===== src/rtl/spi_pkg.sv =====
// Purpose : shared types and constants for the SPI mode-0 target.
// Latency : n/a (declarations only).
// Backpres: n/a.
package spi_pkg;

   localparam int BYTE_W = 8;
   localparam int CNT_W  = 3;

   typedef enum logic {
      IDLE   = 1'b0,
      ACTIVE = 1'b1
   } spi_state_t;

   // Synchroniser reset values match the idle bus so that reset release
   // never looks like an SCK or CS edge.
   localparam logic SCK_RST  = 1'b0;
   localparam logic CS_N_RST = 1'b1;
   localparam logic MOSI_RST = 1'b0;

endpackage


===== src/rtl/sync_ff.sv =====
// Purpose : multi-flop synchroniser for a single asynchronous bit.
// Latency : STAGES clk cycles from d to q.
// Backpres: none (free-running).
// Ports   : clk, rst_n (async active-low), d (async input), q (synchronised).
module sync_ff #(
   parameter int   STAGES    = 2,
   parameter logic RESET_VAL = 1'b0
) (
   input  logic clk,
   input  logic rst_n,
   input  logic d,
   output logic q
);

   logic [STAGES-1:0] pipe;

   always_ff @(posedge clk or negedge rst_n) begin
      if (!rst_n) begin
         pipe <= {STAGES{RESET_VAL}};
      end else begin
         pipe <= {pipe[STAGES-2:0], d};
      end
   end

   assign q = pipe[STAGES-1];

endmodule


===== src/rtl/spi_peripheral.sv =====
// Purpose : SPI mode-0 target; received bytes pulse out on rx_valid_o, tx_byte_i shifted out on MISO.
// Latency : pin edge -> strobe after SYNC_STAGES cycles, outputs one cycle later (SYNC_STAGES+1 total).
// Backpres: none; the SPI controller sets the pace, tx_byte_i is sampled at each byte boundary.
// Ports   : clk_i/rst_ni; spi_sck_i, spi_cs_ni, spi_mosi_i, spi_miso_o (board pins);
//           tx_byte_i (next byte to send); rx_valid_o/rx_byte_o (received byte);
//           frame_start_o (CS fall pulse), frame_active_o (CS low, synchronised).
module spi_peripheral
   import spi_pkg::*;
#(
   parameter int SYNC_STAGES = 2
) (
   input  logic              clk_i,
   input  logic              rst_ni,
   input  logic              spi_sck_i,
   input  logic              spi_cs_ni,
   input  logic              spi_mosi_i,
   output logic              spi_miso_o,
   input  logic [BYTE_W-1:0] tx_byte_i,
   output logic              rx_valid_o,
   output logic [BYTE_W-1:0] rx_byte_o,
   output logic              frame_start_o,
   output logic              frame_active_o
);

   logic sck_sync, cs_n_sync, mosi_sync;
   logic sck_q, cs_n_q;
   logic sck_rise, sck_fall, cs_rise, cs_fall;

   sync_ff #(.STAGES(SYNC_STAGES), .RESET_VAL(SCK_RST)) u_sync_sck (
      .clk(clk_i), .rst_n(rst_ni), .d(spi_sck_i), .q(sck_sync)
   );
   sync_ff #(.STAGES(SYNC_STAGES), .RESET_VAL(CS_N_RST)) u_sync_cs (
      .clk(clk_i), .rst_n(rst_ni), .d(spi_cs_ni), .q(cs_n_sync)
   );
   sync_ff #(.STAGES(SYNC_STAGES), .RESET_VAL(MOSI_RST)) u_sync_mosi (
      .clk(clk_i), .rst_n(rst_ni), .d(spi_mosi_i), .q(mosi_sync)
   );

   always_ff @(posedge clk_i or negedge rst_ni) begin
      if (!rst_ni) begin
         sck_q  <= SCK_RST;
         cs_n_q <= CS_N_RST;
      end else begin
         sck_q  <= sck_sync;
         cs_n_q <= cs_n_sync;
      end
   end

   assign sck_rise = sck_sync & ~sck_q;
   assign sck_fall = ~sck_sync & sck_q;
   assign cs_fall  = ~cs_n_sync & cs_n_q;
   assign cs_rise  = cs_n_sync & ~cs_n_q;

   spi_state_t        state, state_d;
   logic [CNT_W-1:0]  bit_cnt, bit_cnt_d;
   logic [BYTE_W-1:0] rx_shift, rx_shift_d;
   logic [BYTE_W-1:0] tx_shift, tx_shift_d;
   logic [BYTE_W-1:0] rx_byte_q, rx_byte_d;
   logic              miso_q, miso_d;
   logic              rx_valid_q, rx_valid_d;
   logic              frame_start_q, frame_start_d;

   always_ff @(posedge clk_i or negedge rst_ni) begin
      if (!rst_ni) begin
         state         <= IDLE;
         bit_cnt       <= '0;
         rx_shift      <= '0;
         tx_shift      <= '0;
         rx_byte_q     <= '0;
         miso_q        <= 1'b0;
         rx_valid_q    <= 1'b0;
         frame_start_q <= 1'b0;
      end else begin
         state         <= state_d;
         bit_cnt       <= bit_cnt_d;
         rx_shift      <= rx_shift_d;
         tx_shift      <= tx_shift_d;
         rx_byte_q     <= rx_byte_d;
         miso_q        <= miso_d;
         rx_valid_q    <= rx_valid_d;
         frame_start_q <= frame_start_d;
      end
   end

   always_comb begin
      state_d       = state;
      bit_cnt_d     = bit_cnt;
      rx_shift_d    = rx_shift;
      tx_shift_d    = tx_shift;
      rx_byte_d     = rx_byte_q;
      miso_d        = miso_q;
      rx_valid_d    = 1'b0;
      frame_start_d = 1'b0;

      case (state)
         IDLE: begin
            bit_cnt_d = '0;
            miso_d    = 1'b0;
            // SCK edges are ignored here, including one coincident with CS fall.
            if (cs_fall) begin
               state_d       = ACTIVE;
               tx_shift_d    = tx_byte_i;
               miso_d        = tx_byte_i[BYTE_W-1];
               frame_start_d = 1'b1;
            end
         end
         ACTIVE: begin
            // CS release takes priority over any SCK edge in the same cycle.
            if (cs_rise) begin
               state_d    = IDLE;
               bit_cnt_d  = '0;
               miso_d     = 1'b0;
               rx_shift_d = '0;
               tx_shift_d = '0;
            end else if (sck_rise) begin
               rx_shift_d = {rx_shift[BYTE_W-2:0], mosi_sync};
               bit_cnt_d  = bit_cnt + 3'd1;
               if (bit_cnt == 3'd7) begin
                  rx_byte_d  = {rx_shift[BYTE_W-2:0], mosi_sync};
                  rx_valid_d = 1'b1;
               end
            end else if (sck_fall) begin
               // At a byte boundary the next tx byte is fetched; this leaves the
               // consumer half an SCK period after rx_valid_o to update tx_byte_i.
               if (bit_cnt != '0) begin
                  tx_shift_d = {tx_shift[BYTE_W-2:0], 1'b0};
                  miso_d     = tx_shift[BYTE_W-2];
               end else begin
                  tx_shift_d = tx_byte_i;
                  miso_d     = tx_byte_i[BYTE_W-1];
               end
            end
         end
      endcase
   end

   assign spi_miso_o     = miso_q;
   assign rx_valid_o     = rx_valid_q;
   assign rx_byte_o      = rx_byte_q;
   assign frame_start_o  = frame_start_q;
   assign frame_active_o = (state == ACTIVE);

endmodule

===== config.mk =====
export PLATFORM = asap7
export DESIGN_NAME = spi_peripheral
export DESIGN_NICKNAME = d
export VERILOG_FILES = /design/src/rtl/spi_pkg.sv /design/src/rtl/sync_ff.sv /design/src/rtl/spi_peripheral.sv
export SDC_FILE = /design/constraint.sdc
export NUM_CORES = 1
export LEC_CHECK = 0
export BUFFER_PORTS_ARGS = -buffer_cell BUFx2_ASAP7_75t_R
export CAP_MARGIN = 20
export CORE_MARGIN = 1.2
export CORE_UTILIZATION = 57
export CORNER = TC
export DETAILED_ROUTE_END_ITERATION = 10
export GPL_ROUTABILITY_DRIVEN = 0
export GPL_TIMING_DRIVEN = 0
export PLACE_DENSITY = 0.8
export RECOVER_POWER = 50
export SLEW_MARGIN = 5
export SYNTH_ARGS = -nofsm -noshare
export SYNTH_HDL_FRONTEND = slang
export SYNTH_SLANG_ARGS = --single-unit

===== constraint.sdc =====
# times in ps, capacitances in fF
create_clock -name clk_i -period 250 [get_ports clk_i]
set_clock_uncertainty 10 [all_clocks]
set_input_delay 25 -clock clk_i [delete_from_list [all_inputs] [get_ports clk_i]]
set_output_delay 25 -clock clk_i [all_outputs]
set_load 1 [all_outputs]

=== After elaboration in Yosys (flattened, before gate mapping) ===
Index checks and enable logic that the tools add are counted.

* Word-level logic and storage cells: 60
* Output and inout bits: 12
* Input port bits: 13
* Register bits: 37

* Reduce and logical (&&, ||, !) cells: 6
* Bitwise operators: 10
* Muxes and demuxes: 25
* Equality and inequality tests: 5
* Add/sub/neg operators: 1

{| class="wikitable"
|+ Operator list
! cell !! count
|-
| $mux 7 || 7
|-
| $pmux 7 s2 || 1
|-
| $mux 1 || 12
|-
| $ne 3x3->1 const B || 3
|-
| $mux 3 || 2
|-
| $not 1->1 || 6
|-
| $pmux 3 s2 || 1
|-
| $and 1x1->1 || 4
|-
| $pmux 1 s2 || 2
|-
| $reduce_and 2->1 || 2
|-
| $reduce_and 4->1 || 1
|-
| $add 3x1->3 const B || 1
|-
| $eq 3x3->1 const B || 1
|-
| $reduce_and 3->1 || 1
|-
| $reduce_bool 3->1 || 1
|-
| $ne 2x2->1 const B || 1
|-
| $reduce_bool 2->1 || 1
|}

=== Longest topological paths before layout ===
Gate-level depths: netlist of the first run.

* Depth after elaboration: 6
* Gate-level depth with buffers: 6
* Gate-level depth less buffers: 4

=== Hierarchy ===
Synthesis of the first run repeated with hierarchy kept, for this count alone.

* Cells, all modules: 167
* Area total of the unflattened synthesis: 26.390 um2

{| class="wikitable"
|+ By module, submodules not included
! module !! area each (um2) !! seq. area each (um2) !! times used !! cells each
|-
| spi_peripheral || 23.547 || 11.751 || 1 || 152
|-
| sync_ff || 0.948 || 0.758 || 3 || 5
|}

=== Worst setup path before layout of the first run ===
No wires, ideal clock.

* Path kind: register to register
* From: register bit_cnt[1]
* To: register miso_q (netlist: spi_miso_o)
* Data arrival time: 208.1 ps
* Clock period less this slack: 226.6 ps
* Required time: 231.5 ps
* Path buffers: 0
* Cell stages (with the launch flop): 5
* Setup slack: 23.4 ps
* Library setup time: 8.5 ps
* Cells stage by stage: DFFASRHQNx1 > AND3x1 > OR4x1 > AO21x1 > OA211x2

* Longest elaborated chain between the ends: 6

{| class="wikitable"
|+ Ends and longest elaborated chain
! item !! line !! source
|-
| start: declaration || spi_peripheral.sv:55 || <nowiki>logic [CNT_W-1:0] bit_cnt, bit_cnt_d;</nowiki>
|-
| start signal: assignment || spi_peripheral.sv:75 || <nowiki>bit_cnt <= bit_cnt_d;</nowiki>
|-
| $reduce_bool 3->1 || spi_peripheral.sv:125 || <nowiki>if (bit_cnt != '0) begin</nowiki>
|-
| $mux 1 || spi_peripheral.sv:125 ||
|-
| $mux 1 || spi_peripheral.sv:122 || <nowiki>end else if (sck_fall) begin</nowiki>
|-
| $mux 1 || spi_peripheral.sv:115 || <nowiki>end else if (sck_rise) begin</nowiki>
|-
| $mux 1 || spi_peripheral.sv:109 || <nowiki>if (cs_rise) begin</nowiki>
|-
| $pmux 1 s2 || spi_peripheral.sv:95 || <nowiki>case (state)</nowiki>
|-
| end signal: assignment || spi_peripheral.sv:79 || <nowiki>miso_q <= miso_d;</nowiki>
|-
| end: declaration || spi_peripheral.sv:59 || <nowiki>logic miso_q, miso_d;</nowiki>
|}

Every way passes these cells. The select of a mux whose other input is x is not followed.
A chain may end at the register's enable or synchronous reset.

=== Final worst setup path of the first run ===
Same ends and word-level chain as after synthesis.

==> results of run 1 <==
## synth_stat cells, drive strengths merged
cell / n / share of area (%)
OA211: 1 / 0.47
BUF: 7 / 3.3
INV: 26 / 4.7
AND3: 4 / 1.4
OR5: 1 / 0.47
AO221: 1 / 0.64
OR2: 1 / 0.35
NOR2: 2 / 0.93
AND2: 9 / 3.1
AND4: 1 / 0.41
AO21: 4 / 1.4
AO32: 7 / 3.3
NAND3: 1 / 0.64
TIEHI: 1 / 0.17
OR4: 1 / 0.41
DFFASRHQN: 37 / 56
XOR2: 1 / 0.64
OAI21: 1 / 0.47
OA21: 21 / 8.6
AOI21: 9 / 4.2
OR3: 7 / 2.4
NAND2: 5 / 2.0
OAI22: 7 / 4.1
## area by class of cell
type / instances / area [µm²]
clock buffers: 7 / 0.773
plain buffers: 7 / 0.816
repair buffers: 37 / 2.73
inverters: 26 / 1.18
multi-input cells: 84 / 8.98
flip-flops and latches: 37 / 14.0
clock inverters: 1 / 0.0875
fillers: 179 / 9.03
well taps: 46 / 1.34
tie cells: 37 / 1.62
## power by group through the flow
stage,registers [mW],logic [mW],clock network (mW)
floorplan,0.144,0.0556,0
global placement,0.145,0.0681,0
detailed placement,0.146,0.0695,0
CTS,0.141,0.0724,0.115
global route,0.142,0.0776,0.120
finish,0.141,0.0735,0.114
## worst reg2reg max path, stage by stage (launching register included)
cell and delay, ps:
DFFASRHQNx1 84, AND3x1 46, OR4x1 45, AO21x1 20
OA211x2 36
## stage by stage
| step | utilization, % | area (µm²) | worst slack [ps] |
|---|---|---|---|
| floorplan | - | 26.6 | 23.4 |
| global placement | 73.2 | 29.7 | 13.7 |
| detailed placement | 73.2 | 29.7 | 11.9 |
| CTS | 77.3 | 31.4 | 3.16 |
| global route | 77.8 | 31.6 | 0.409 |
| finish | 77.8 | 31.6 | 4.48 |
## cell families after synthesis
group,count (synthesis),synth area share (%)
AOI/OAI and AO/OA,51,23.1
xor gates and xnor gates,1,0.640
buffers and inverters,33,7.97
DFF,37,56.0
other,1,0.175
and+or+nand+nor,32,12.2
## state kept, by name, indices dropped and copies added (netlist names), 2 cells and up
register	cells
rx_byte_o	8
u_sync_sck.pipe	2
tx_shift	7
u_sync_mosi.pipe	2
u_sync_cs.pipe	2
bit_cnt	3
rx_shift	7
## final timing paths
| path | from | end | slack [ps] | cells after the start |
|---|---|---|---|---|
| setup / recovery | bit_cnt[1] | spi_miso_o | 4 | 4 |
| hold / removal | rst_ni | tx_shift[6] | 2 | 2 |
| setup reg to reg | bit_cnt[1] | spi_miso_o | 4 | 4 |
| hold reg to reg | u_sync_sck.pipe[0] | u_sync_sck.pipe[1] | 36 | 1 |
| max in group asynchronous | rst_ni | cs_n_q | 154 | 2 |
| min in group clk_i | tx_byte_i[3] | tx_shift[3] | 4 | 3 |
## routing by layer
metal	share of wire [%]	GRT usage [%]	routed length, µm	up-vias
M7	0	0	0	-
M4	11	2.38	47	14
M3	51	14.6	214	120
M5	3.1	1.83	13	0
M2	35	15.1	148	932
M1	-	-	-	647
M6	0	0	0	0
## placed cells by master (no fill, tap or decap), drive strengths merged
cell       netlist  layout
DFFASRHQN       37      37
NAND3            1       1
OAI22            7       7
XOR2             1       1
OR5              1       1
AND4             1       1
AND3             4       4
OR3              7       7
AO221            1       1
OR4              1       1
AOI21            9       9
BUF              7      51
AND2             9       9
AO32             7       7
NAND2            5       5
OAI21            1       1
INV             26      27
NOR2             2       2
OA211            1       1
OR2              1       1
TIEHI            1      37
OA21            21      21
AO21             4       4
## what timing repair did
action | 4_1_cts | 5_1_grt
setup buffers | 0 | 2
hold buffers | 11 | 0
endpoints found under the hold margin | 38 | 0
setup endpoints to repair | 0 | 3
==> results.py, run 1 <==
metrics = {
    "final_layout": {
        "antenna_cells": 0,
        "drive_gt1_share_pct": 38.1,
        "final_cell_count_no_fill": 282,
        "syn_to_final_growth_pct": 26.0,
        "fin_nets": 248,
    },
    "power": {
        "finalPower_mw": 0.328,
        "p_per_area_nw_per_um2": 10400,
        "power_frac_seq_pct": 43.0,
        "p_leak_nw": 21.2,
        "power_frac_comb_pct": 22.4,
        "internal-power_mw": 0.223,
        "switchingPower_mw": 0.105,
        "swShare_pct": 31.9,
        "power.share.clock_pct": 34.6,
        "vdd_drop_max_v": 0.00438,
    },
    "placement": {
        "port_buffers": 24,
        "place_hpwl_um": 314,
        "dp.cells": 261,
    },
    "worst_setup_path": {
        "crit_path_top_delay_cell": "DFFASRHQNx1",
        "crit_path_max_incr_delay_ps": 84,
        "critPathCaptureType": "flip-flop",
        "crit_buf_inv": 0,
        "crit_fanout": 8,
        "worst_ep_required_time_ps": 287,
        "crit_path_cell_trace": "AND3x1 > OR4x1 > AO21x1 > OA211x2",
        "crit_type": "reg -> reg",
        "critPathArrivalTime_ps": 283,
        "worst_path_dominant_cell_family": "simple AND/OR/NAND/NOR gates",
        "start_kind": "flip-flop",
    },
    "job": {
        "maxCapViolations": 0,
    },
    "clock_tree": {
        "htreeDepth": 2,
        "cts_root_buf": "BUFx2",
        "clockBufferDepth": 2,
        "clock-sinks": 37,
        "cts_resized": 0,
        "clk_pin_slew_ps": 36,
        "cts_tree": "built",
        "clkLatencyLatePin_ps": 52,
        "cts_buffers": 5,
    },
    "detailed_routing": {
        "drt_iter0_drc": 58,
        "viasPerCell": 6.07,
        "dr.pass1.iters": 4,
        "vias": 1713,
        "wl_per_cell_um": 1.50,
        "ant_nets": 0,
        "routed_wl_um": 423,
        "drc_errors": 0,
    },
    "sta": {
        "finalSetupTns_ps": 0,
        "finalHoldViolCount": 0,
        "timing.slew.headroom_pct": 48.3,
        "timing.final.crit_share_pct": 98.2,
        "rsz0062_at_grt": "false",
        "finalSetupViolCount": 0,
        "hold_ws_ps": 1.52,
        "report.final.slew_viol_count": 0,
        "fmax_mhz": 4070,
        "worst_pin_slew_ps": 165,
        "period_minus_slack_ps": 246,
    },
    "min_path": {
        "min_path_type": "in -> async",
    },
    "global_routing": {
        "grt_max_degree": 38,
        "grt-ovfl-total": 0,
        "grt_pass1_wl_um": 721,
        "grt_pass1_vias": 1673,
        "grt_use_total_pct": 6.95,
    },
    "floorplanning": {
        "core-area_um2": 40.6,
        "die_y_um": 9.03,
        "std_cell_rows": 23,
        "start_util_pct": 61.7,
        "die_w_um": 9.03,
        "ios": 25,
        "die-area_um2": 81.5,
    },
    "synth": {
        "yosysUniqueCellTypes": 29,
        "yosys_warnings": 1,
        "ys_seq_area_share_pct": 56.0,
        "syn_area_um2": 25.0,
        "syn_area_per_cell_um2": 0.162,
        "netlist_instances": 155,
        "ys_ff_latch": 37,
    },
    "outcome": {
        "run_status": "completed",
    },
}
(Power assumes the default switching activity.)
==> run 2: changes to the inputs <==
--- a/config.mk
+++ b/config.mk
@@ -13,7 +13,7 @@
 export DETAILED_ROUTE_END_ITERATION = 10
 export GPL_ROUTABILITY_DRIVEN = 0
 export GPL_TIMING_DRIVEN = 0
-export PLACE_DENSITY = 0.8
+export PLACE_DENSITY = 0.85
 export RECOVER_POWER = 50
 export SLEW_MARGIN = 5
 export SYNTH_ARGS = -nofsm -noshare
==> run 2 against run 1 <==
Net effect:
- the flow now finishes with violations (hold timing)
- via count increased by 0.35%
- wire length decreased by 0.47%
- flip-flop and latch count unchanged
- worst setup slack improved by 2.2 ps
- sequential share of layout area increased by 0.39 points
- utilization decreased by 0.68 points
==> results.py, run 2 (synthesis gave the netlist of run 1 again) <==
metrics = {
    "clock_tree": {
        "postCtsSetupRepairBufs": 0,
        "cts_tree": "built",
        "htreeDepth": 2,
        "cts_buffers": 5,
        "clk_pin_slew_ps": 36,
        "clockBufferDepth": 2,
        "clock-sinks": 37,
        "clkLatencyLatePin_ps": 53,
        "cts_resized": 0,
        "cts_root_buf": "BUFx2",
        "cts_hold_buf": 11,
    },
    "power": {
        "power_frac_comb_pct": 24.3,
        "power_frac_seq_pct": 46.8,
        "p_per_area_nw_per_um2": 9670,
        "p_leak_nw": 20.6,
        "swShare_pct": 35.2,
        "switchingPower_mw": 0.106,
        "vdd_drop_max_v": 0.00393,
        "power.share.clock_pct": 28.9,
        "internal-power_mw": 0.196,
    },
    "detailed_routing": {
        "ant_nets": 0,
        "drc_errors": 0,
        "dr_wl_m4_um": 43,
        "viasPerCell": 6.10,
        "route.m3.wl_um": 221,
        "vias": 1719,
        "dr.pass1.iters": 3,
        "wl_per_cell_um": 1.49,
        "m2_length_um": 142,
        "routed_wl_um": 421,
        "drt_iter0_drc": 22,
    },
    "global_routing": {
        "grt-ovfl-total": 0,
        "grt_pass1_vias": 1658,
        "grt_max_degree": 38,
        "grt_use_total_pct": 7.01,
        "grt_pass1_wl_um": 731,
    },
    "worst_setup_path": {
        "crit_fanout": 8,
        "crit_path_cell_trace": "AND3x1 > OR4x1 > AO21x1 > OA211x2",
        "crit_path_top_delay_cell": "DFFASRHQNx1",
        "crit_type": "reg -> reg",
        "start_kind": "flip-flop",
        "critPathArrivalTime_ps": 281,
        "crit_path_max_incr_delay_ps": 84,
        "critPathCaptureType": "flip-flop",
        "worst_ep_required_time_ps": 288,
    },
    "final_layout": {
        "mostFrequentLayoutCell": "BUFx2",
        "final_core_util_pct": 77.1,
        "largest_reg_flops": 8,
        "antenna_cells": 0,
        "fin_nets": 248,
        "syn_to_final_growth_pct": 24.9,
        "mostFrequentLayoutCells": "43 x BUFx2, 37 x DFFASRHQNx1, 37 x TIEHIx1, 24 x INVx1, 21 x OA21x2",
        "final_cell_area_um2": 31.3,
        "drive_gt1_share_pct": 38.1,
    },
    "sta": {
        "rsz0062_at_grt": "false",
        "finalSetupTns_ps": 0,
        "timing.slew.headroom_pct": 49.8,
        "timing.final.crit_share_pct": 97.3,
        "period_minus_slack_ps": 243,
        "hold_ws_ps": -1.40,
        "fmax_mhz": 4110,
        "finalHoldViolCount": 4,
        "finalSetupViolCount": 0,
        "report.final.slew_viol_count": 0,
        "fin_ws_ps": 6.68,
        "worst_pin_slew_ps": 161,
    },
    "job": {
        "maxCapViolations": 0,
    },
    "floorplanning": {
        "start_util_pct": 61.7,
        "std_cell_rows": 23,
        "die-area_um2": 81.5,
        "core-area_um2": 40.6,
        "ios": 25,
        "die_y_um": 9.03,
        "die_w_um": 9.03,
    },
    "placement": {
        "port_buffers": 24,
        "place_ws_ps": 12.6,
        "place_hpwl_um": 302,
        "placed_cell_area_um2": 29.7,
    },
    "outcome": {
        "run_status": "finished with violations",
        "violations": "hold timing",
    },
    "min_path": {
        "min_path_type": "in -> async",
    },
}
==> run 2: cell type report <==
type | instances | area [µm²]
multi-input cells | 84 | 8.98
clock buffers | 6 | 0.437
well taps | 46 | 1.34
flip-flops and latches | 37 | 14.0
plain buffers | 7 | 0.816
inverters | 26 | 1.18
tie cells | 37 | 1.62
fillers | 217 | 9.30
clock inverters | 2 | 0.175
repair buffers | 37 | 2.70
==> run 2: power groups by stage <==
stage          registers (mW)  logic (mW)  clock network [mW]
2_1_floorplan           0.144      0.0556                   0
3_3_place_gp            0.145      0.0680                   0
3_5_place_dp            0.146      0.0692                   0
4_1_cts                 0.141      0.0723              0.0895
5_1_grt                 0.142      0.0776              0.0938
6_report                0.141      0.0736              0.0874
==> run 2: worst max-delay path: cells and delay by family (launching register included) <==
kind,cells,cell delay (ps)
AOI/OAI and AO/OA,2,56
and+or+nand+nor,2,89
DFF,1,84
==> run 2: path summary, 6_finish.rpt <==
path / start / end / slack (ps) / depth (start not counted)
worst max-delay path: bit_cnt[1] / spi_miso_o / 7 / 4
worst min-delay path: rst_ni / rx_byte_o[6] / -1 / 2
worst max register to register: bit_cnt[1] / spi_miso_o / 7 / 4
worst min register to register: u_sync_cs.pipe[0] / u_sync_cs.pipe[1] / 33 / 1
max in group asynchronous: rst_ni / u_sync_cs.pipe[1] / 153 / 2
min in group clk_i: tx_byte_i[1] / tx_shift[1] / 4 / 3
==> run 2: per-layer routing <==
metal  global-route usage (%)  share of wire, %
M5                       2.16               3.3
M7                          0                 0
M3                       15.2                52
M2                       14.0                34
M4                       2.90                10
M6                          0                 0
==> run 2: stage by stage <==
step	cells	power [mW]
final	282	0.302
after global routing	282	0.313
after CTS	280	0.303
after detailed placement	261	0.215
after global placement	261	0.213
after floorplan	191	0.200
==> run 3: changes to the inputs <==
--- a/config.mk
+++ b/config.mk
@@ -8,12 +8,13 @@
 export BUFFER_PORTS_ARGS = -buffer_cell BUFx2_ASAP7_75t_R
 export CAP_MARGIN = 20
 export CORE_MARGIN = 1.2
-export CORE_UTILIZATION = 57
+export CORE_UTILIZATION = 59
 export CORNER = TC
+export CTS_BUF_LIST = BUFx2_ASAP7_75t_R
 export DETAILED_ROUTE_END_ITERATION = 10
 export GPL_ROUTABILITY_DRIVEN = 0
 export GPL_TIMING_DRIVEN = 0
-export PLACE_DENSITY = 0.85
+export PLACE_DENSITY = 0.87
 export RECOVER_POWER = 50
 export SLEW_MARGIN = 5
 export SYNTH_ARGS = -nofsm -noshare
==> constraint.sdc (replaced) <==
# times in ps, capacitances in fF
create_clock -name clk_i -period 249 [get_ports clk_i]
set_clock_uncertainty 10 [all_clocks]
set_input_delay 24.9 -clock clk_i [delete_from_list [all_inputs] [get_ports clk_i]]
set_output_delay 24.9 -clock clk_i [all_outputs]
set_load 1 [all_outputs]
==> run 3 against run 2 <==
Net effect:
- the run now ends clean
- register-to-register slack better by 3 ps
- die area is 2.5% lower
- global-route usage is 0.33 points higher
- count of clock-buffer cells in the layout stayed put
- non-clock buffer count is 1 higher
==> results.py, run 3 (synthesis gave the netlist of run 1 again) <==
metrics = {
    "final_layout": {
        "mostFrequentLayoutCells": "42 x BUFx2, 37 x DFFASRHQNx1, 37 x TIEHIx1, 24 x INVx1, 21 x OA21x2",
        "n_fill_cell": 183,
        "fin_nets": 249,
        "largest_reg_flops": 8,
        "final_cell_count_no_fill": 283,
        "drive_gt1_share_pct": 38.8,
        "syn_to_final_growth_pct": 25.1,
        "antenna_cells": 0,
        "mostFrequentLayoutCell": "BUFx2",
    },
    "worst_setup_path": {
        "start_kind": "flip-flop",
        "worst_ep_required_time_ps": 275,
        "crit_path_cell_trace": "BUFx3 > NAND3x1 > NOR2x1 > NAND2x1 > OA211x2",
        "crit_path_top_delay_cell": "DFFASRHQNx1",
        "critPathCaptureType": "flip-flop",
        "crit_fanout": 7,
        "crit_path_max_incr_delay_ps": 82,
        "critPathArrivalTime_ps": 265,
        "crit_type": "reg -> reg",
    },
    "min_path": {
        "min_path_type": "in -> async",
    },
    "global_routing": {
        "grt_pass1_wl_um": 735,
        "grt_pass1_vias": 1621,
        "grt-ovfl-total": 0,
        "grt_max_degree": 38,
        "grt_use_total_pct": 7.34,
    },
    "floorplanning": {
        "die_y_um": 8.92,
        "ios": 25,
        "std_cell_rows": 23,
        "core-area_um2": 39.9,
        "die_w_um": 8.92,
        "start_util_pct": 62.8,
        "die-area_um2": 79.5,
    },
    "sta": {
        "fin_ws_ps": 9.56,
        "finalSetupViolCount": 0,
        "timing.slew.headroom_pct": 47.1,
        "timing.final.crit_share_pct": 96.2,
        "hold_ws_ps": 2.41,
        "fmax_mhz": 4180,
        "worst_pin_slew_ps": 169,
        "period_minus_slack_ps": 239,
        "finalHoldViolCount": 0,
        "rsz0062_at_grt": "false",
        "finalSetupTns_ps": 0,
        "report.final.slew_viol_count": 0,
    },
    "placement": {
        "place_ws_ps": 10.8,
        "dp.cells": 261,
        "place_hpwl_um": 313,
        "port_buffers": 24,
    },
    "detailed_routing": {
        "wl_per_cell_um": 1.57,
        "drc_errors": 0,
        "route.m3.wl_um": 232,
        "routed_wl_um": 443,
        "ant_nets": 0,
        "dr_wl_m4_um": 43,
        "m2_length_um": 149,
        "dr.pass1.iters": 2,
        "drt_iter0_drc": 39,
        "viasPerCell": 6.10,
        "vias": 1726,
    },
    "clock_tree": {
        "cts_buffers": 5,
        "clockBufferDepth": 2,
        "clk_pin_slew_ps": 35,
        "htreeDepth": 2,
        "cts_tree": "built",
        "cts_root_buf": "BUFx2",
        "clkLatencyLatePin_ps": 53,
        "clock-sinks": 37,
    },
    "power": {
        "p_leak_nw": 20.8,
        "p_per_area_nw_per_um2": 9570,
        "vdd_drop_max_v": 0.00416,
        "finalPower_mw": 0.300,
    },
    "job": {
        "maxCapViolations": 0,
    },
    "outcome": {
        "run_status": "completed",
    },
}
run 3: changes by cell type in the layout (fill, tap and decap cells not counted):
cell / before / now
BUFx3: 3 / 5
INVx4: 2 / 0
INVx2: 1 / 2
INVx3: 1 / 2
AND3x2: 0 / 1
BUFx2: 43 / 42
AND3x1: 4 / 3
run 3: worst paths after layout:
check | from | endpoint | slack [ps] | cells after the start
max | bit_cnt[1] | spi_miso_o | 10 | 5
min | rst_ni | tx_shift[5] | 2 | 2
max reg2reg | bit_cnt[1] | spi_miso_o | 10 | 5
min reg2reg | u_sync_mosi.pipe[0] | u_sync_mosi.pipe[1] | 36 | 1
max in group asynchronous | rst_ni | u_sync_cs.pipe[0] | 152 | 2
min in group clk_i | tx_byte_i[1] | tx_shift[1] | 5 | 3
run 3: layout make-up:
cell class / instances / area [µm²] / share of cell area (%)
Inverter: 26 / 1.18 / 3.77
Tap cell: 46 / 1.34 / 4.28
Clock inverter: 2 / 0.131 / 0.419
Timing Repair Buffer: 38 / 2.80 / 8.93
Multi-Input combinational cell: 84 / 9.00 / 28.7
Tie cell: 37 / 1.62 / 5.16
Clock buffer: 6 / 0.437 / 1.40
Sequential cell: 37 / 14.0 / 44.7
Buffer: 7 / 0.816 / 2.60
run 3: stage by stage:
step | instance area [µm²] | util [%]
final | 31.3 | 78.6
after floorplan | 26.6 | -
after global placement | 29.7 | 74.5
after detailed placement | 29.7 | 74.5
after global routing | 31.3 | 78.6
after CTS | 31.1 | 77.9
run 3: routing by layer:
metal,track usage [%],part of all wire [%],up-vias
M1,-,-,649
M2,15.5,34,955
M3,14.8,52,101
M4,3.08,9.7,21
M5,2.61,3.8,0
M6,0,0,0
M7,0,0,-
run 3: timing repair:
item | 4_1_cts | 5_1_grt
gates resized for setup | 0 | 1
setup buffers | 0 | 2
endpoints found under the setup margin | 0 | 4
endpoints found under the hold margin | 38 | 1
hold buffers | 11 | 1
run 3: report_power, final:
group | switching [mW] | internal (mW)
registers | 0.00830 | 0.133
clock network | 0.0567 | 0.0270
logic | 0.0391 | 0.0354
run 3: worst max-delay path, delay by kind of cell, from the launching register on:
kind | cells | cell delay (ps)
flip-flops | 1 | 82
AND/OR/NAND/NOR | 3 | 71
buffers and inverters | 1 | 30
AO/OA/AOI/OAI | 1 | 27
